===== src/rtl/morse_pkg.sv =====
// Shared constants and types for the Morse receive path.
// Word format matches the transmitter memory: {longitud[4:0], patron[21:0]},
// first keyed time unit in patron[0].
// The optional word-space feature (macro MORSE_ESPACIO_EN) uses the
// ESPACIO_* constants below.
package morse_pkg;

  localparam int unsigned ANCHO_PATRON     = 22;
  localparam int unsigned ANCHO_LONG       = 5;
  localparam int unsigned MAX_CARAC        = 12;
  localparam int unsigned GAP_LEN          = 3;

  // Total silence, in time units, that marks a word space.
  localparam int unsigned ESPACIO_UNIDADES = 7;
  // Idle zeros still needed after the inter-character gap already counted.
  localparam int unsigned ESPACIO_OCIOSO   = ESPACIO_UNIDADES - GAP_LEN;
  localparam int unsigned ANCHO_OCIO       = 3;

  localparam int unsigned ANCHO_IDX        = 5;
  localparam int unsigned ANCHO_DIR        = 4;
  localparam int unsigned ANCHO_CEROS      = $clog2(GAP_LEN + 1);
  localparam int unsigned ANCHO_PALABRA    = ANCHO_LONG + ANCHO_PATRON;

  typedef enum logic [1:0] {
    StReposo,
    StRecibe,
    StDescarte,
    StEmite
  } estado_e;

  typedef logic [ANCHO_PALABRA-1:0] palabra_t;

  localparam palabra_t PALABRA_ESPACIO = '0;

  function automatic palabra_t empaqueta(input logic [ANCHO_LONG-1:0]   lon,
                                         input logic [ANCHO_PATRON-1:0] pat);
    return {lon, pat};
  endfunction

endpackage


===== src/rtl/morse_ensamblador.sv =====
// Character assembler: accumulates one Morse character bit by bit.
// Ports:
//   clk_i, rst_i  clock, asynchronous active-high reset
//   captura_i     apply bit_i this cycle
//   bit_i         sampled keying value
//   limpiar_i     clear all state; if captura_i is also high, bit_i is applied
//                 on top of the cleared state
//   patron_o      pattern register, first unit in bit 0
//   longitud_o    position just past the last keyed unit (trailing zeros excluded)
//   ceros_o       current run of consecutive zero units (saturates at GAP_LEN)
//   desborde_o    pattern is full; another 1 cannot be stored
module morse_ensamblador
  import morse_pkg::*;
(
  input  logic                    clk_i,
  input  logic                    rst_i,
  input  logic                    captura_i,
  input  logic                    bit_i,
  input  logic                    limpiar_i,
  output logic [ANCHO_PATRON-1:0] patron_o,
  output logic [ANCHO_LONG-1:0]   longitud_o,
  output logic [ANCHO_CEROS-1:0]  ceros_o,
  output logic                    desborde_o
);

  logic [ANCHO_PATRON-1:0] patron_q, patron_d;
  logic [ANCHO_IDX-1:0]    idx_q, idx_d;
  logic [ANCHO_LONG-1:0]   ultimo1_q, ultimo1_d;
  logic [ANCHO_CEROS-1:0]  ceros_q, ceros_d;

  always_comb begin
    // Clear first so a capture in the same cycle starts a fresh character.
    patron_d  = limpiar_i ? '0 : patron_q;
    idx_d     = limpiar_i ? '0 : idx_q;
    ultimo1_d = limpiar_i ? '0 : ultimo1_q;
    ceros_d   = limpiar_i ? '0 : ceros_q;
    if (captura_i) begin
      if (bit_i) begin
        ceros_d = '0;
        if (idx_d < ANCHO_IDX'(ANCHO_PATRON)) begin
          patron_d[idx_d] = 1'b1;
          ultimo1_d       = ANCHO_LONG'(idx_d + 1'b1);
          idx_d           = idx_d + 1'b1;
        end
      end else begin
        if (idx_d < ANCHO_IDX'(ANCHO_PATRON)) begin
          idx_d = idx_d + 1'b1;
        end
        if (ceros_d != ANCHO_CEROS'(GAP_LEN)) begin
          ceros_d = ceros_d + 1'b1;
        end
      end
    end
  end

  always_ff @(posedge clk_i or posedge rst_i) begin
    if (rst_i) begin
      patron_q  <= '0;
      idx_q     <= '0;
      ultimo1_q <= '0;
      ceros_q   <= '0;
    end else begin
      patron_q  <= patron_d;
      idx_q     <= idx_d;
      ultimo1_q <= ultimo1_d;
      ceros_q   <= ceros_d;
    end
  end

  assign patron_o   = patron_q;
  assign longitud_o = ultimo1_q;
  assign ceros_o    = ceros_q;
  assign desborde_o = (idx_q == ANCHO_IDX'(ANCHO_PATRON));

endmodule


===== src/rtl/morse_receptor.sv =====
// Morse receiver: samples the keying line once per time unit, splits the
// stream into characters on GAP_LEN-unit gaps and emits one packed word per
// character with a write index 1..MAX_CARAC for a character register bank.
// Ports:
//   CLK, RST     clock, asynchronous active-high reset
//   en_muestra   one-cycle strobe per time unit; linea sampled only then
//   linea        received keying (1 = tone on)
//   dato         {longitud, patron}; held until the next emission
//   dato_valido  one-cycle pulse, dato/direccion valid
//   direccion    index of the emitted word
//   conta_carac  words stored so far (saturates at MAX_CARAC)
//   lleno        conta_carac == MAX_CARAC
//   error_ovf    one-cycle pulse, character longer than ANCHO_PATRON dropped
// Build option: define MORSE_ESPACIO_EN to emit an all-zero word-space word
// once ESPACIO_UNIDADES units of silence follow a character.
module morse_receptor
  import morse_pkg::*;
(
  input  logic                     CLK,
  input  logic                     RST,
  input  logic                     en_muestra,
  input  logic                     linea,
  output logic [ANCHO_PALABRA-1:0] dato,
  output logic                     dato_valido,
  output logic [ANCHO_DIR-1:0]     direccion,
  output logic [ANCHO_DIR-1:0]     conta_carac,
  output logic                     lleno,
  output logic                     error_ovf
);

  estado_e                 estado_q, estado_d;
  palabra_t                dato_q, dato_d;
  logic                    dato_valido_q, dato_valido_d;
  logic [ANCHO_DIR-1:0]    direccion_q, direccion_d;
  logic [ANCHO_DIR-1:0]    conta_q, conta_d;
  logic                    error_ovf_q, error_ovf_d;

  logic                    captura, limpiar, emitir;
  palabra_t                palabra;
  logic [ANCHO_PATRON-1:0] patron;
  logic [ANCHO_LONG-1:0]   longitud;
  logic [ANCHO_CEROS-1:0]  ceros;
  logic                    desborde;
  logic                    lleno_w;
  logic                    fin_gap;

`ifdef MORSE_ESPACIO_EN
  logic                    pend_q, pend_d;
  logic [ANCHO_OCIO-1:0]   ocio_q, ocio_d;
`endif

  morse_ensamblador u_ensamblador (
    .clk_i      (CLK),
    .rst_i      (RST),
    .captura_i  (captura),
    .bit_i      (linea),
    .limpiar_i  (limpiar),
    .patron_o   (patron),
    .longitud_o (longitud),
    .ceros_o    (ceros),
    .desborde_o (desborde)
  );

  assign lleno_w = (conta_q == ANCHO_DIR'(MAX_CARAC));
  // This zero sample completes the gap.
  assign fin_gap = !linea && (ceros == ANCHO_CEROS'(GAP_LEN - 1));

  always_comb begin
    estado_d    = estado_q;
    captura     = 1'b0;
    limpiar     = 1'b0;
    emitir      = 1'b0;
    palabra     = empaqueta(longitud, patron);
    error_ovf_d = 1'b0;

    unique case (estado_q)
      StReposo: begin
        if (en_muestra && linea) begin
          captura  = 1'b1;
          estado_d = StRecibe;
        end
`ifdef MORSE_ESPACIO_EN
        else if (en_muestra && pend_q &&
                 (ocio_q == ANCHO_OCIO'(ESPACIO_OCIOSO - 1))) begin
          emitir   = 1'b1;
          palabra  = PALABRA_ESPACIO;
          estado_d = StEmite;
        end
`endif
      end
      StRecibe: begin
        if (en_muestra) begin
          if (linea && desborde) begin
            error_ovf_d = 1'b1;
            estado_d    = StDescarte;
          end else begin
            captura = 1'b1;
            if (fin_gap) begin
              // A zero never changes patron/longitud, so the current
              // contents are already the finished word.
              emitir   = 1'b1;
              estado_d = StEmite;
            end
          end
        end
      end
      StEmite: begin
        limpiar = 1'b1;
        if (en_muestra && linea) begin
          captura  = 1'b1;
          estado_d = StRecibe;
        end else begin
          estado_d = StReposo;
        end
      end
      StDescarte: begin
        if (en_muestra) begin
          if (fin_gap) begin
            limpiar  = 1'b1;
            estado_d = StReposo;
          end else begin
            // Pattern is full, so only the zero-run counter moves.
            captura = 1'b1;
          end
        end
      end
    endcase
  end

  always_comb begin
    dato_d        = dato_q;
    dato_valido_d = 1'b0;
    direccion_d   = direccion_q;
    conta_d       = conta_q;
    if (emitir && !lleno_w) begin
      dato_d        = palabra;
      dato_valido_d = 1'b1;
      direccion_d   = conta_q + 1'b1;
      conta_d       = conta_q + 1'b1;
    end
  end

`ifdef MORSE_ESPACIO_EN
  // Count silence after a character; arm once per silence run.
  always_comb begin
    pend_d = pend_q;
    ocio_d = ocio_q;
    if (estado_q == StRecibe && emitir) begin
      pend_d = 1'b1;
      ocio_d = '0;
    end else if (estado_q == StEmite && captura) begin
      pend_d = 1'b0;
      ocio_d = '0;
    end else if (estado_q == StReposo && en_muestra) begin
      if (linea || emitir) begin
        pend_d = 1'b0;
        ocio_d = '0;
      end else if (pend_q) begin
        ocio_d = ocio_q + 1'b1;
      end
    end
  end

  always_ff @(posedge CLK or posedge RST) begin
    if (RST) begin
      pend_q <= 1'b0;
      ocio_q <= '0;
    end else begin
      pend_q <= pend_d;
      ocio_q <= ocio_d;
    end
  end
`endif

  always_ff @(posedge CLK or posedge RST) begin
    if (RST) begin
      estado_q      <= StReposo;
      dato_q        <= '0;
      dato_valido_q <= 1'b0;
      direccion_q   <= '0;
      conta_q       <= '0;
      error_ovf_q   <= 1'b0;
    end else begin
      estado_q      <= estado_d;
      dato_q        <= dato_d;
      dato_valido_q <= dato_valido_d;
      direccion_q   <= direccion_d;
      conta_q       <= conta_d;
      error_ovf_q   <= error_ovf_d;
    end
  end

  assign dato        = dato_q;
  assign dato_valido = dato_valido_q;
  assign direccion   = direccion_q;
  assign conta_carac = conta_q;
  assign lleno       = lleno_w;
  assign error_ovf   = error_ovf_q;

endmodule

===== config.mk =====
export PLATFORM = asap7
export DESIGN_NAME = morse_receptor
export DESIGN_NICKNAME = d
export VERILOG_FILES = /design/src/rtl/morse_pkg.sv /design/src/rtl/morse_ensamblador.sv /design/src/rtl/morse_receptor.sv
export SDC_FILE = /design/constraint.sdc
export NUM_CORES = 1
export LEC_CHECK = 0
export ABC_AREA = 0
export BUFFER_PORTS_ARGS = -buffer_cell BUFx2_ASAP7_75t_R
export CAP_MARGIN = 20
export CORE_MARGIN = 0.75
export CORE_UTILIZATION = 40
export CORNER = BC
export CTS_CLUSTER_SIZE = 10
export DETAILED_ROUTE_END_ITERATION = 7
export GPL_ROUTABILITY_DRIVEN = 0
export GPL_TIMING_DRIVEN = 0
export PLACE_DENSITY = 0.61
export SLEW_MARGIN = 15
export SYNTH_ARGS = -nofsm -noshare
export SYNTH_HDL_FRONTEND = slang
export SYNTH_SLANG_ARGS = --single-unit

===== constraint.sdc =====
# times in ps, capacitances in fF
create_clock -name CLK -period 541 [get_ports CLK]
set_input_delay 108.2 -clock CLK [delete_from_list [all_inputs] [get_ports CLK]]
set_output_delay 108.2 -clock CLK [all_outputs]
set_load 1 [all_outputs]

===== asap7_excerpts/config.mk =====
# Some lines of asap7/config.mk
# A value set with ?= is a default, which the design's own settings replace.
export DONT_USE_CELLS          = *x1p*_ASAP7* *xp*_ASAP7*
export DONT_USE_CELLS          += SDF* ICG*
export MIN_ROUTING_LAYER       ?= M2
export MIN_CLK_ROUTING_LAYER   ?= M4
export MAX_ROUTING_LAYER       ?= M7

===== asap7_excerpts/tech.lef =====
# Some lines of asap7/lef/asap7_tech_1x_201209.lef
LAYER M1
  TYPE ROUTING ;
  DIRECTION VERTICAL ;
  PITCH 0.036 ;
  WIDTH 0.018 ;
END M1
LAYER M2
  TYPE ROUTING ;
  DIRECTION HORIZONTAL ;
  WIDTH 0.018 ;
  PITCH 0.045 0.036 ;
END M2
LAYER M3
  TYPE ROUTING ;
  DIRECTION VERTICAL ;
  PITCH 0.036 ;
  WIDTH 0.018 ;
END M3
LAYER M4
  TYPE ROUTING ;
  DIRECTION HORIZONTAL ;
  PITCH 0.048 ;
  WIDTH 0.024 ;
END M4
LAYER M5
  TYPE ROUTING ;
  DIRECTION VERTICAL ;
  PITCH 0.048 ;
  WIDTH 0.024 ;
END M5
LAYER M6
  TYPE ROUTING ;
  DIRECTION HORIZONTAL ;
  PITCH 0.064 ;
  WIDTH 0.032 ;
END M6
LAYER M7
  TYPE ROUTING ;
  DIRECTION VERTICAL ;
  PITCH 0.064 ;
  WIDTH 0.032 ;
  TYPE ROUTING ;
  DIRECTION VERTICAL ;
END M7
# Some lines of asap7/lef/asap7sc7p5t_28_R_1x_220121a.lef
SITE asap7sc7p5t
  CLASS CORE ;
  SIZE 0.054 BY 0.270 ;
END asap7sc7p5t

===== asap7_excerpts/setRC.tcl =====
# Some lines of asap7/setRC.tcl
# kohm/um and fF/um, for estimates until the routed wires are extracted.
set_layer_rc -layer M2 -resistance 4.62311E-02 -capacitance 1.84542E-01
set_layer_rc -layer M3 -resistance 3.63251E-02 -capacitance 1.53955E-01
set_layer_rc -layer M4 -resistance 2.03083E-02 -capacitance 1.89434E-01
set_layer_rc -layer M5 -resistance 1.93005E-02 -capacitance 1.71593E-01
set_layer_rc -layer M6 -resistance 1.18619E-02 -capacitance 1.76146E-01
set_layer_rc -layer M7 -resistance 1.25311E-02 -capacitance 1.47030E-01
set_wire_rc -signal -resistance 3.23151E-02 -capacitance 1.73323E-01
set_wire_rc -clock -resistance 5.13971E-02 -capacitance 1.44549E-01

===== asap7_excerpts/cells.lib =====
/* Excerpt of the cell library that the flow read, with its values unchanged. Cells: for some kinds
   of gate, the type with the most total area after synthesis (run 1). It also covers part of the
   worst setup path after layout (run 1). Some of that path's arcs have their delay table, in full.
   The other tables are samples, cut to their first index points. Units and nominal conditions, the
   same in each file, are given once. Everything else is left out. */
/* asap7/lib/NLDM/asap7sc7p5t_INVBUF_RVT_FF_nldm_220122.lib.gz */
library (asap7sc7p5t_INVBUF_RVT_FF_nldm_211120) {
  delay_model : table_lookup;
  capacitive_load_unit (1,ff);
  leakage_power_unit : "1pW";
  time_unit : "1ps";
  voltage_unit : "1V";
  input_threshold_pct_fall : 50;
  input_threshold_pct_rise : 50;
  nom_temperature : 0;
  nom_voltage : 0.77;
  output_threshold_pct_fall : 50;
  output_threshold_pct_rise : 50;
  slew_lower_threshold_pct_fall : 10;
  slew_lower_threshold_pct_rise : 10;
  slew_upper_threshold_pct_fall : 90;
  slew_upper_threshold_pct_rise : 90;
  operating_conditions (PVT_0P77V_0C) {
    process : 1;
    temperature : 0;
    voltage : 0.77;
  }
  lu_table_template (delay_template_7x7_x1) {
    variable_1 : input_net_transition;
    variable_2 : total_output_net_capacitance;
  }
  cell (INVx1_ASAP7_75t_R) {
    area : 0.04374;
    leakage_power () {
      value : 32.6162;
    }
    pin (Y) {
      direction : output;
      function : "!A";
      timing () {
        related_pin : "A";
        timing_sense : negative_unate;
        timing_type : combinational;
        cell_rise (delay_template_7x7_x1) {
          index_1 ("5, 10, 20, 40, 80, 160, 320");
          index_2 ("0.72, 1.44, 2.88, 5.76, 11.52, 23.04, 46.08");
          values ( \
            "5.14806, 7.10554, 10.9386, 18.4988, 33.611, 63.8098, 124.057", \
            "6.61307, 8.77241, 12.5882, 20.1878, 35.2695, 65.3812, 125.717", \
            "8.68634, 11.5546, 16.0743, 23.6779, 38.7117, 68.7532, 129.057", \
            "11.5826, 15.3862, 21.4407, 30.6086, 45.8807, 76.0423, 136.01", \
            "15.5679, 20.7902, 28.861, 41.2033, 59.6935, 89.9615, 149.886", \
            "21.3729, 28.3053, 39.0587, 55.8996, 80.5968, 117.616, 178.899", \
            "30.1036, 39.2435, 53.6985, 75.924, 109.691, 159.007, 233.942" \
          );
        }
      }
    }
    pin (A) {
      direction : input;
      capacitance : 0.683716;
    }
  }
}
/* asap7/lib/NLDM/asap7sc7p5t_OA_RVT_FF_nldm_211120.lib.gz */
library (asap7sc7p5t_OA_RVT_FF_nldm_211120) {
  cell (OA21x2_ASAP7_75t_R) {
    area : 0.10206;
    leakage_power () {
      value : 118.393;
    }
    pin (Y) {
      direction : output;
      function : "(A1 * B) + (A2 * B)";
    }
    pin (A1) {
      direction : input;
      capacitance : 0.618357;
    }
    pin (A2) {
      direction : input;
      capacitance : 0.64849;
    }
    pin (B) {
      direction : input;
      capacitance : 0.636321;
    }
  }
}
/* asap7/lib/NLDM/asap7sc7p5t_SIMPLE_RVT_FF_nldm_211120.lib.gz */
library (asap7sc7p5t_SIMPLE_RVT_FF_nldm_250407) {
  lu_table_template (delay_template_7x7) {
    variable_1 : input_net_transition;
    variable_2 : total_output_net_capacitance;
  }
  cell (OR4x1_ASAP7_75t_R) {
    area : 0.10206;
    pin (Y) {
      direction : output;
      function : "(A) + (B) + (C) + (D)";
      timing () {
        related_pin : "A";
        timing_sense : positive_unate;
        timing_type : combinational;
        cell_fall (delay_template_7x7) {
          index_1 ("5, 10, 20, 40, 80, 160, 320");
          index_2 ("0.72, 1.44, 2.88, 5.76, 11.52, 23.04, 46.08");
          values ( \
            "21.6998, 24.5747, 29.284, 37.2037, 51.3206, 78.2612, 131.569", \
            "22.7491, 25.6279, 30.3266, 38.2458, 52.3677, 79.3021, 132.608", \
            "25.4538, 28.3186, 33.0125, 40.9382, 55.0602, 81.9959, 135.314", \
            "30.3312, 33.297, 38.0753, 46.0905, 60.2347, 87.1943, 140.498", \
            "37.6556, 40.5978, 45.3613, 53.4889, 67.9403, 95.1434, 148.431", \
            "48.9856, 52.0806, 56.9736, 65.1252, 79.5009, 106.748, 160.398", \
            "67.2928, 70.6477, 75.931, 84.2752, 98.6505, 125.812, 179.486" \
          );
        }
      }
    }
    pin (A) {
      direction : input;
      capacitance : 0.65693;
    }
    pin (B) {
      direction : input;
      capacitance : 0.613645;
    }
    pin (C) {
      direction : input;
      capacitance : 0.612334;
    }
    pin (D) {
      direction : input;
      capacitance : 0.630443;
    }
  }
}
/* asap7/lib/NLDM/asap7sc7p5t_SEQ_RVT_FF_nldm_220123.lib */
library (asap7sc7p5t_SEQ_RVT_FF_nldm_220123) {
  power_lut_template (passive_power_template_7x1) {
    variable_1 : input_transition_time;
  }
  cell (DFFASRHQNx1_ASAP7_75t_R) {
    area : 0.37908;
    leakage_power () {
      value : 190.671;
    }
    pin (QN) {
      direction : output;
      function : "IQN";
    }
    pin (CLK) {
      direction : input;
      capacitance : 0.503152;
      internal_power () {
        when : "(!D * !RESETN * !SETN * !QN)";
        rise_power (passive_power_template_7x1) {
          index_1 ("5, 10");
          values ( \
            "0.3345, 0.32966" \
          );
        }
      }
    }
    pin (D) {
      direction : input;
      capacitance : 0.623429;
    }
    pin (RESETN) {
      direction : input;
      capacitance : 0.802909;
    }
    pin (SETN) {
      direction : input;
      capacitance : 1.16446;
    }
    ff (IQN,IQNN) {
      clear : "!SETN";
      clocked_on : "CLK";
      next_state : "!D";
      preset : "!RESETN";
    }
  }
}

Word level (Yosys, flattened, before mapping)
Index checks and enable logic that the tools add are counted.

word-level totals
  logic and storage cells = 79
  input bits = 4
  output and inout port bits = 38
  flip-flop bits (word level) = 69

cells by class
  equal/unequal tests = 12
  order comparisons = 3
  reduce and logical (&&, ||, !) cells = 10
  bitwise gates (word level) = 1
  multiplexer cells = 41
  add/sub/neg operators = 3

operators with widths
  operator                                                     number
  two-way mux 22 bit                                           4
  two-way mux 5 bit                                            7
  bitwise OR 22 bit                                            1
  two-way mux 2 bit                                            10
  two-way mux 1 bit                                            16
  != test 2 bit (second input constant)                        5
  case mux 2 bit (4 select lines)                              1
  equality test 2 bit (second input constant)                  3
  less-than comparator 5 x 6 -> 1 bit (second input constant)  1
  adder 5 x 1 -> 5 bit (second input constant)                 1
  demux 1 bit (select 5 bit)                                   1
  equality test 5 bit (second input constant)                  1
  >= comparator 5 x 1 -> 1 bit (second input constant)         1
  logical AND 1 bit                                            5
  less-than comparator 5 bit (second input constant)           1
  AND reduction 5 bit                                          1
  adder 4 x 1 -> 4 bit (second input constant)                 1
  equality test 4 bit (second input constant)                  1
  != test 3 bit (second input constant)                        1
  case mux 1 bit (3 select lines)                              1
  adder 2 x 1 -> 2 bit (second input constant)                 1
  equality test 2 x 1 -> 1 bit (second input constant)         1
  zero test 1 bit                                              2
  zero test 2 bit                                              1
  2 further kinds                                              2

Depth between registers and ports, before layout
Gate-level depths: netlist (run 1).

  depth in word-level cells = 14
  mapped depth = 7
  depth with buffers taken out = 5

By module
A second synthesis (run 1) with hierarchy kept.

second synthesis, totals
  cells, all modules = 343
  area total of the unflattened synthesis = 49.966 sq um

by module, submodules not included
  module             instances  area an instance (sq um)  seq. area each (sq um)  cells each
  morse_ensamblador  1          25.325                    12.889                  172
  morse_receptor     1          24.640                    13.268                  171

Worst setup path before layout (run 1)
Ideal clock, no wire load.

  path kind = in2reg
  from = input port en_muestra
  to = register conta_q[2] (netlist: conta_carac[2])
  buffers on the path = 2
  arrival time = 242.4 ps
  cell stages on the path = 6
  required time = 526.3 ps
  path slack = 284.0 ps
  library setup time = 14.7 ps
  cell sequence = BUFx3 -> AND3x1 -> AND4x1 -> BUFx3 -> AND3x1 -> XNOR2x2

on the way
  word-level cells in the longest chain between the ends = 3

RTL lines
  element                 line                   text
  start: declaration      morse_receptor.sv:21   input logic en_muestra,
  two-way mux 1 bit       morse_receptor.sv:92   if (en_muestra) begin
  two-way mux 1 bit       morse_receptor.sv:76   unique case (estado_q)
  logical AND 1 bit       morse_receptor.sv:135  if (emitir && !lleno_w) begin
  end signal: assignment  morse_receptor.sv:188  conta_q <= conta_d;
  end: declaration        morse_receptor.sv:35   logic [ANCHO_DIR-1:0] conta_q, conta_d;

Every way passes these cells.
A chain may end at the register's enable or synchronous reset.

Worst setup path in the final report (run 1)
  from = register conta_q[0] (netlist: conta_carac[0])
  to = output port lleno

on the way
  word-level cells in the longest chain between the ends = 1

RTL lines
  element              line                  text
  equality test 4 bit  morse_receptor.sv:64  assign lleno_w = (conta_q == ANCHO_DIR'(MAX_CARAC));
  end: declaration     morse_receptor.sv:27  output logic lleno,

Every way passes these cells.

Use of the excerpt's cells after synthesis (run 1)
cells by type
  cell              number  area (sq um)
  DFFASRHQNx1       69      26.157
  OA21x2            34      3.470
  INVx1             69      3.018
  OR4x1             2       0.204
  other types (26)  157     16.432
  all cells         331     49.280

Cell delays on the worst setup path of the routed design (run 1)
Extracted parasitics: loads include the wires, and delays are computed at the effective capacitance, not at the whole load.

launch
  path kind = reg2out
  launch clock arrival = 47.2 ps

arcs
  cell         arc        edges         wire delay to the input (ps)  input slew (ps)  fanout  output load (fF)  cell delay (ps)  arrival at the output (ps)
  DFFASRHQNx1  CLK to QN  rise to rise  0.0                           17.9             2       1.96              46.2             93.4
  INVx1        A to Y     rise to fall  0.2                           21.9             6       4.14              17.5             111.1
  OR4x1        A to Y     fall to fall  0.7                           25.7             2       1.76              30.7             142.5
  INVx1        A to Y     fall to rise  0.2                           15.8             1       0.63              7.5              150.1
  BUFx2        A to Y     rise to rise  0.0                           8.4              1       1.17              13.4             163.6

at the end point
  arrival time = 163.7 ps
  required time = 432.8 ps
  path slack = 269.1 ps

==> flow_summary.ini, run 1 <==
[worst_setup_path]
cp.buffers_inverters = 3
path_common_cell = INVx1
r2r-end = dato[2]$_DFFE_PP0P_
worstSetupEndpointType = primary output
cp_max_fo = 6
worstSetupStartpoint = conta_carac[0]$_DFFE_PP0P_
path_cells = INVx1 > OR4x1 > INVx1 > BUFx2
cp.arrival_ps = 164
start_kind = flip-flop
critPathKind = flip-flop to primary output
max_stage_delay_ps = 46
reg2reg_depth = 6
r2r_slack_ps = 303
cp.required_ps = 433
r2r-start = estado_q[0]$_DFFE_PP0P_
crit_path_end = lleno
crit_path_top_delay_cell = DFFASRHQNx1
cp.depth = 4
crit_family = flip-flops

[sta]
slew_viol_final = 0
finalCriticalPeriod_ps = 272
rsz0062_at_grt = no
hold_violations = 0
tightest_slew_ps = 112
skew_ps = 3.24
max-slew-margin-rel_pct = 64.9
setup_tns_ps = 0
setup_viol = 0
clock.fmax_ghz = 3.68
fin_crit_sh_pct = 50.3

[routing]
postRouteAntennaNets = 0
vias = 3281
drt_iter0_markers = 74
wl_per_cell_microns = 1.62
drt-total-wl_microns = 870
first_pass_iters = 3
m4_length_microns = 69
wl_m2_microns = 359
wl_m3_microns = 420
drc = 0
vias_per_cell = 6.12

[clock_network]
max-clock-path-buffers = 2
cts-root-buf = BUFx4
clkSlewWorstSetupHoldPaths_ps = 18
cts_tree = done
hold_buffers = 0
clkSinkCount = 69
cts_buffers = 9
cts_resized = 0
cts-htree-levels = 3
postCtsSetupBuffers = 0
clkLatencyLatePin_ps = 47

[synth]
ys_seq_elements = 69
synthArstFlopShare_pct = 100
yosys.cell_types.count = 30
yosysSeqAreaShare_pct = 53.1
syn_area_sq_um = 49.3
yosys_warnings = 1
syn_inst = 331
ys.flop_type = DFFASRHQNx1
synth_area_per_cell_sq_um = 0.149

[layout]
multiInputGateArea_sq_um = 18.2
layout-drive-gt1-share_pct = 30.9
area_growth_pct = 20.9
regArea_sq_um = 26.2
fillers = 652
insertedDiodeCount = 0
fin_nets = 455
final_cell_mix = DFFASRHQNx1 (69), TIEHIx1 (69), INVx1 (68), BUFx2 (51), OA21x2 (34)

[floorplanning]
core-area_sq_um = 120
pin_count = 42
die_area_sq_um = 159
rows = 40
die_w_microns = 12.6
start_util_pct = 41.2
fp.dieH_microns = 12.6

[flow_run]
cap_violations = 0

[pwr]
ir_drop_uv = 4840
power_mw = 0.894
p_leak_nw = 27.3
p_per_area_mw_per_mm2 = 15000

[global_route]
grt_pass1_vias = 3038
grt_pass1_wl_mm = 1.46
grt_max_degree = 37
overflow = 0
track_usage_pct = 7.00

[placed_design]
dp_hpwl_microns = 642
io_buffers = 40

[hold_path]
hp-class = flip-flop to flip-flop

[run_status]
status = finished clean
==> cells by family after synthesis <==
logic type,Yosys count,share of synthesized area [%]
buf+inv,90,9.88
compound gates,82,18.8
simple gates,79,14.9
flops,69,53.1
xor+xnor,10,3.25
other cells,1,0.0888
==> through the flow <==
stage | hold WS, ps | cells | util (%) | worst slack [ps] | cell area, sq um
2_1_floorplan | 38.8 | 399 | - | 284 | 52.3
3_3_place_gp | 40.0 | 519 | 48.1 | 261 | 57.5
3_5_place_dp | 40.3 | 520 | 48.4 | 264 | 57.8
4_1_cts | 40.4 | 536 | 49.9 | 269 | 59.6
5_1_grt | 41.5 | 536 | 49.9 | 261 | 59.6
6_report | 40.1 | 536 | 49.9 | 269 | 59.6
==> state kept, by name (all words and copies together) (netlist names) <==
register                  cells
conta_carac                   4
u_ensamblador.idx_q           5
dato_valido                   1
u_ensamblador.longitud_o      5
dato                         27
u_ensamblador.ceros_o         2
u_ensamblador.patron_o       22
estado_q                      2
error_ovf                     1
==> cells in the mapped netlist (5+ instances only) <==
cell type	instances	area [sq um]
DFFASRHQNx1	69	26.2
INVx1	69	3.02
OA21x2	34	3.47
NAND2x1	32	2.80
AO32x1	15	1.75
AND2x2	12	1.05
AO21x1	12	1.05
BUFx2	11	0.802
AND4x1	8	0.816
XNOR2x2	8	1.28
BUFx3	7	0.612
AND3x1	6	0.525
NOR2x1	6	0.525
OAI22x1	6	0.875
AO22x1	5	0.656
==> per-layer routing <==
metal / share of wire (%) / vias to the layer above / global-route usage, %
M6: 0 / 0 / 0
M4: 7.9 / 31 / 2.44
M5: 2.4 / 0 / 1.94
M1: - / 1253 / -
M2: 41 / 1826 / 16.8
M7: 0 / - / 0
M3: 48 / 171 / 13.4
==> how the worst min path moves through the flow <==
stage | end | startpoint | slack [ps] | depth (start not counted)
after global routing | u_ensamblador.patron_o[17]$_DFF_PP0_ | u_ensamblador.patron_o[17]$_DFF_PP0_ | 41 | 1
after global placement | u_ensamblador.patron_o[18]$_DFF_PP0_ | u_ensamblador.patron_o[18]$_DFF_PP0_ | 40 | 1
after floorplan | u_ensamblador.patron_o[18]$_DFF_PP0_ | u_ensamblador.patron_o[18]$_DFF_PP0_ | 39 | 1
final | u_ensamblador.patron_o[18]$_DFF_PP0_ | u_ensamblador.patron_o[18]$_DFF_PP0_ | 40 | 1
after CTS | u_ensamblador.patron_o[18]$_DFF_PP0_ | u_ensamblador.patron_o[18]$_DFF_PP0_ | 40 | 1
after detailed placement | u_ensamblador.patron_o[18]$_DFF_PP0_ | u_ensamblador.patron_o[18]$_DFF_PP0_ | 40 | 1
==> report_power, final <==
| part | switching (mW) | internal [mW] |
|---|---|---|
| Combinational | 0.180 | 0.204 |
| Sequential | 0.0577 | 0.310 |
| Clock | 0.0724 | 0.0693 |
| Total | 0.310 | 0.583 |
==> final cells by class <==
cell class / instances / area share (%)
clock inverter: 5 / 0.636
inverter: 69 / 5.09
tap: 80 / 3.91
sequential: 69 / 43.9
buffer: 21 / 3.11
tie: 69 / 5.06
clock buffer: 11 / 2.32
timing repair buffer: 41 / 5.43
multi-input combinational: 171 / 30.6
No activity file was read; power rests on OpenSTA's default activity.
==> inputs of run 2 (changes only) <==
--- a/config.mk
+++ b/config.mk
@@ -15,7 +15,7 @@
 export DETAILED_ROUTE_END_ITERATION = 7
 export GPL_ROUTABILITY_DRIVEN = 0
 export GPL_TIMING_DRIVEN = 0
-export PLACE_DENSITY = 0.61
+export PLACE_DENSITY = 0.63
 export SLEW_MARGIN = 15
 export SYNTH_ARGS = -nofsm -noshare
 export SYNTH_HDL_FRONTEND = slang
==> constraint.sdc (replaced) <==
# times in ps, capacitances in fF
create_clock -name CLK -period 225 [get_ports CLK]
set_input_delay 45 -clock CLK [delete_from_list [all_inputs] [get_ports CLK]]
set_output_delay 45 -clock CLK [all_outputs]
set_load 1 [all_outputs]
==> flow_summary.ini, run 2 (synthesized netlist as in run 1, its figures left out) <==
[global_route]
track_usage_pct = 6.94
grt_pass1_vias = 3000
grt_pass1_wl_mm = 1.43
overflow = 0
grt_max_degree = 34

[sta]
skew_ps = 3.29
fin_crit_sh_pct = 95.0
finalCriticalPeriod_ps = 214
max-slew-margin-rel_pct = 79.0
setup_viol = 0
fin_ws_ps = 11.3
tightest_slew_ps = 67.1
hold_ws_ps = 9.45
clock.fmax_ghz = 4.68
slew_viol_final = 0
rsz0062_at_grt = no
setup_tns_ps = 0
hold_violations = 0

[clock_network]
cts_tree = done
clkSinkCount = 69
max-clock-path-buffers = 2
cts_buffers = 9
clkSlewWorstSetupHoldPaths_ps = 16
cts-root-buf = BUFx4
cts-htree-levels = 3
clkLatencyLatePin_ps = 46

[flow_run]
cap_violations = 0

[floorplanning]
start_util_pct = 41.2
die_area_sq_um = 159
pin_count = 42
die_w_microns = 12.6
fp.dieH_microns = 12.6
core-area_sq_um = 120
rows = 40

[routing]
drc = 0
drt_iter0_markers = 94
first_pass_iters = 4
drt-total-wl_microns = 894
vias_per_cell = 6.20
postRouteAntennaNets = 0
wl_per_cell_microns = 1.66
vias = 3334

[pwr]
p_leak_nw = 27.9
p_per_area_mw_per_mm2 = 36300
ir_drop_uv = 12000
power_mw = 2.18

[layout]
stdcell_count = 538
final_cell_area_sq_um = 60.2
area_growth_pct = 22.1
fin_nets = 459
final_cell_mix = DFFASRHQNx1 (69), TIEHIx1 (69), INVx1 (68), BUFx2 (52), OA21x2 (34)
layout-drive-gt1-share_pct = 31.2
insertedDiodeCount = 0
largest_register_ffs = 27
utilization_pct = 50.3

[placed_design]
dp_hpwl_microns = 651
placed_area_sq_um = 58.1
io_buffers = 40
place_inst = 521
pre_cts_ws_ps = -2.19

[run_status]
status = finished clean

[worst_setup_path]
cp.required_ps = 256
start_kind = flip-flop
critPathKind = flip-flop to flip-flop
worstSetupEndpointType = flip-flop
cp.arrival_ps = 244
cp_max_fo = 10

[hold_path]
hp-class = primary input to asynchronous set/reset pin
run 2: cell types whose count changed in the layout (fill, tap and decap cells not counted), sizes merged:
cell | before | now
BUF | 73 | 80
INV | 74 | 69
run 2: cell type report:
class | count | area [sq um]
repair buffers | 45 | 3.76
well taps | 80 | 2.33
inverters | 69 | 3.03
tie cells | 69 | 3.02
flip-flops and latches | 69 | 26.2
fillers | 661 | 59.4
clock buffers | 14 | 1.81
multi-input cells | 171 | 18.2
plain buffers | 21 | 1.85
run 2: what timing repair did:
action                                 in CTS  in global routing
endpoints found under the hold margin       0                  0
setup endpoints to repair                  20                  2
hold buffers                                0                  0
resized for setup                           0                  0
setup buffers                               1                  2
run 2: routing by layer:
| layer | global-route usage, % | wire [microns] |
|---|---|---|
| M4 | 1.97 | 67 |
| M2 | 16.6 | 373 |
| M3 | 13.2 | 431 |
| M5 | 2.47 | 22 |
| M6 | 0 | 0 |
| M7 | 0 | 0 |
run 2: worst max-delay path, stage by stage (launching register included):
cell and delay (ps):
DFFASRHQNx1 51, NOR2x1 21, AO31x2 24, AND2x2 19, BUFx3 23, OR5x1 43
OAI22x1 14
run 2: worst paths after layout:
path	startpoint	slack, ps	cells past startpoint	endpoint
hold / removal	RST	9	2	dato_valido$_DFF_PP0_
hold reg to reg	u_ensamblador.patron_o[18]$_DFF_PP0_	40	1	u_ensamblador.patron_o[18]$_DFF_PP0_
setup reg to reg	u_ensamblador.ceros_o[1]$_DFF_PP0_	11	6	u_ensamblador.patron_o[15]$_DFF_PP0_
max in group asynchronous	RST	138	4	u_ensamblador.longitud_o[3]$_DFF_PP0_
setup / recovery	u_ensamblador.ceros_o[1]$_DFF_PP0_	11	6	u_ensamblador.patron_o[15]$_DFF_PP0_
min in group CLK	en_muestra	20	2	estado_q[0]$_DFFE_PP0P_
run 2: power breakdown:
part | internal [mW] | switching [mW] | total [mW]
Combinational | 0.504 | 0.446 | 0.950
Sequential | 0.747 | 0.131 | 0.878
Clock | 0.200 | 0.154 | 0.354
Total | 1.45 | 0.731 | 2.18
==> inputs of run 3 (changes only) <==
--- a/config.mk
+++ b/config.mk
@@ -16,6 +16,8 @@
 export GPL_ROUTABILITY_DRIVEN = 0
 export GPL_TIMING_DRIVEN = 0
 export PLACE_DENSITY = 0.63
+export RECOVER_POWER = 50
+export SETUP_SLACK_MARGIN = 5.0
 export SLEW_MARGIN = 15
 export SYNTH_ARGS = -nofsm -noshare
 export SYNTH_HDL_FRONTEND = slang
==> flow_summary.ini, run 3 (synthesized netlist as in run 1, its figures left out) <==
[placed_design]
io_buffers = 40
pre_cts_ws_ps = -2.19
place_inst = 521
dp_hpwl_microns = 651

[sta]
hold_violations = 0
tightest_slew_ps = 116
slew_viol_final = 0
fin_ws_ps = 9.23
fin_crit_sh_pct = 95.9
rsz0062_at_grt = no
max-slew-margin-rel_pct = 63.6
finalCriticalPeriod_ps = 216
skew_ps = 3.32
setup_viol = 0
hold_ws_ps = 20.3
clock.fmax_ghz = 4.63

[routing]
vias = 3324
m4_length_microns = 66
highest_layer = M5
first_pass_iters = 3
drc = 0
postRouteAntennaNets = 0
drt_iter0_markers = 88
wl_per_cell_microns = 1.65
drt-total-wl_microns = 889
wl_m3_microns = 432
vias_per_cell = 6.16
wl_m2_microns = 367

[floorplanning]
core-area_sq_um = 120
pin_count = 42
start_util_pct = 41.2
die_area_sq_um = 159
rows = 40
fp.dieH_microns = 12.6
die_w_microns = 12.6

[worst_setup_path]
crit_path_top_delay_cell = DFFASRHQNx1
cp_max_fo = 10
worstSetupEndpointType = flip-flop
crit_family = compound AO/OA/AOI/OAI gates
critPathKind = flip-flop to flip-flop
max_stage_delay_ps = 44
cp.arrival_ps = 257
path_common_cell = BUFx6f
path_cells = BUFx6f > AND2x2 > AND4x1 > AOI211x1 > BUFx6f > OA21x2 > AO32x1
cp.required_ps = 266
start_kind = flip-flop
cp.buffers_inverters = 2

[clock_network]
cts_buffers = 9
cts_tree = done
max-clock-path-buffers = 2
hold_buffers = 0
clkSlewWorstSetupHoldPaths_ps = 16
cts-htree-levels = 3
cts-root-buf = BUFx4
clkSinkCount = 69
clkLatencyLatePin_ps = 46

[hold_path]
hp-class = primary input to flip-flop

[layout]
fin_nets = 461
regArea_sq_um = 26.2
final_cell_mix = INVx1 (69), DFFASRHQNx1 (69), TIEHIx1 (69), BUFx2 (54), OA21x2 (34)
stdcell_count = 540
multiInputGateArea_sq_um = 18.1
insertedDiodeCount = 0
fillers = 674
area_growth_pct = 21.4
layout-drive-gt1-share_pct = 31.1
largest_register_ffs = 27

[pwr]
power_mw = 2.18
ir_drop_uv = 11800
p_leak_nw = 27.4
p_per_area_mw_per_mm2 = 36500

[global_route]
track_usage_pct = 6.94
grt_pass1_vias = 3000
overflow = 0
grt_pass1_wl_mm = 1.43
grt_max_degree = 34

[flow_run]
cap_violations = 0

[run_status]
status = finished clean
==> run 3: changes by cell type in the layout (fill, tap and decap cells not counted) <==
cell	previous run	this run
BUFx2	52	54
BUFx3	10	12
AND2x2	12	13
AND2x4	1	0
AND4x1	8	9
AND4x2	1	0
BUFx12f	1	0
BUFx16f	1	0
INVx1	68	69
INVx2	1	0
==> run 3: cell type report <==
type	count	share of cell area, %
sequential	69	43.7
multi-input combinational	171	30.3
timing repair buffer	47	5.85
inverter	69	5.05
tie	69	5.05
tap	80	3.90
buffer	21	3.10
clock buffer	14	3.02
==> run 3: worst paths after layout <==
| check | slack, ps | end | startpoint | cells past startpoint |
|---|---|---|---|---|
| setup / recovery | 9 | u_ensamblador.patron_o[7]$_DFF_PP0_ | u_ensamblador.idx_q[0]$_DFF_PP0_ | 7 |
| hold / removal | 20 | estado_q[0]$_DFFE_PP0P_ | en_muestra | 2 |
| setup reg to reg | 9 | u_ensamblador.patron_o[7]$_DFF_PP0_ | u_ensamblador.idx_q[0]$_DFF_PP0_ | 7 |
| hold reg to reg | 40 | u_ensamblador.patron_o[18]$_DFF_PP0_ | u_ensamblador.patron_o[18]$_DFF_PP0_ | 1 |
| max in group asynchronous | 59 | u_ensamblador.longitud_o[3]$_DFF_PP0_ | RST | 4 |
| min in group asynchronous | 22 | dato_valido$_DFF_PP0_ | RST | 2 |
==> run 3: repair_timing <==
action                                  CTS  global route
gates cloned                              0             0
endpoints found under the setup margin   21             6
resized for setup                         0             0
hold endpoints to repair                  0             0
setup buffers                             1             4
==> run 3: layer usage <==
| metal | vias up | GRT usage (%) |
|---|---|---|
| M1 | 1263 | - |
| M2 | 1864 | 16.6 |
| M3 | 164 | 13.2 |
| M4 | 33 | 1.97 |
| M5 | 0 | 2.47 |
| M6 | 0 | 0 |
| M7 | - | 0 |
==> run 3: where the power goes <==
part / leakage (nW) / internal [mW] / switching (mW)
sequential: 7.82 / 0.747 / 0.128
clock: 1.49 / 0.200 / 0.153
combinational: 18.1 / 0.507 / 0.447
total: 27.4 / 1.45 / 0.729
==> run 3: metrics by stage <==
step / TNS, ps / utilization (%) / instance area (sq um)
floorplan: 0 / - / 52.3
global placement: -17.5 / 48.1 / 57.5
detailed placement: -17.8 / 48.6 / 58.1
CTS: 0 / 50.2 / 60.0
global route: 0 / 50.0 / 59.8
finish: 0 / 50.0 / 59.8
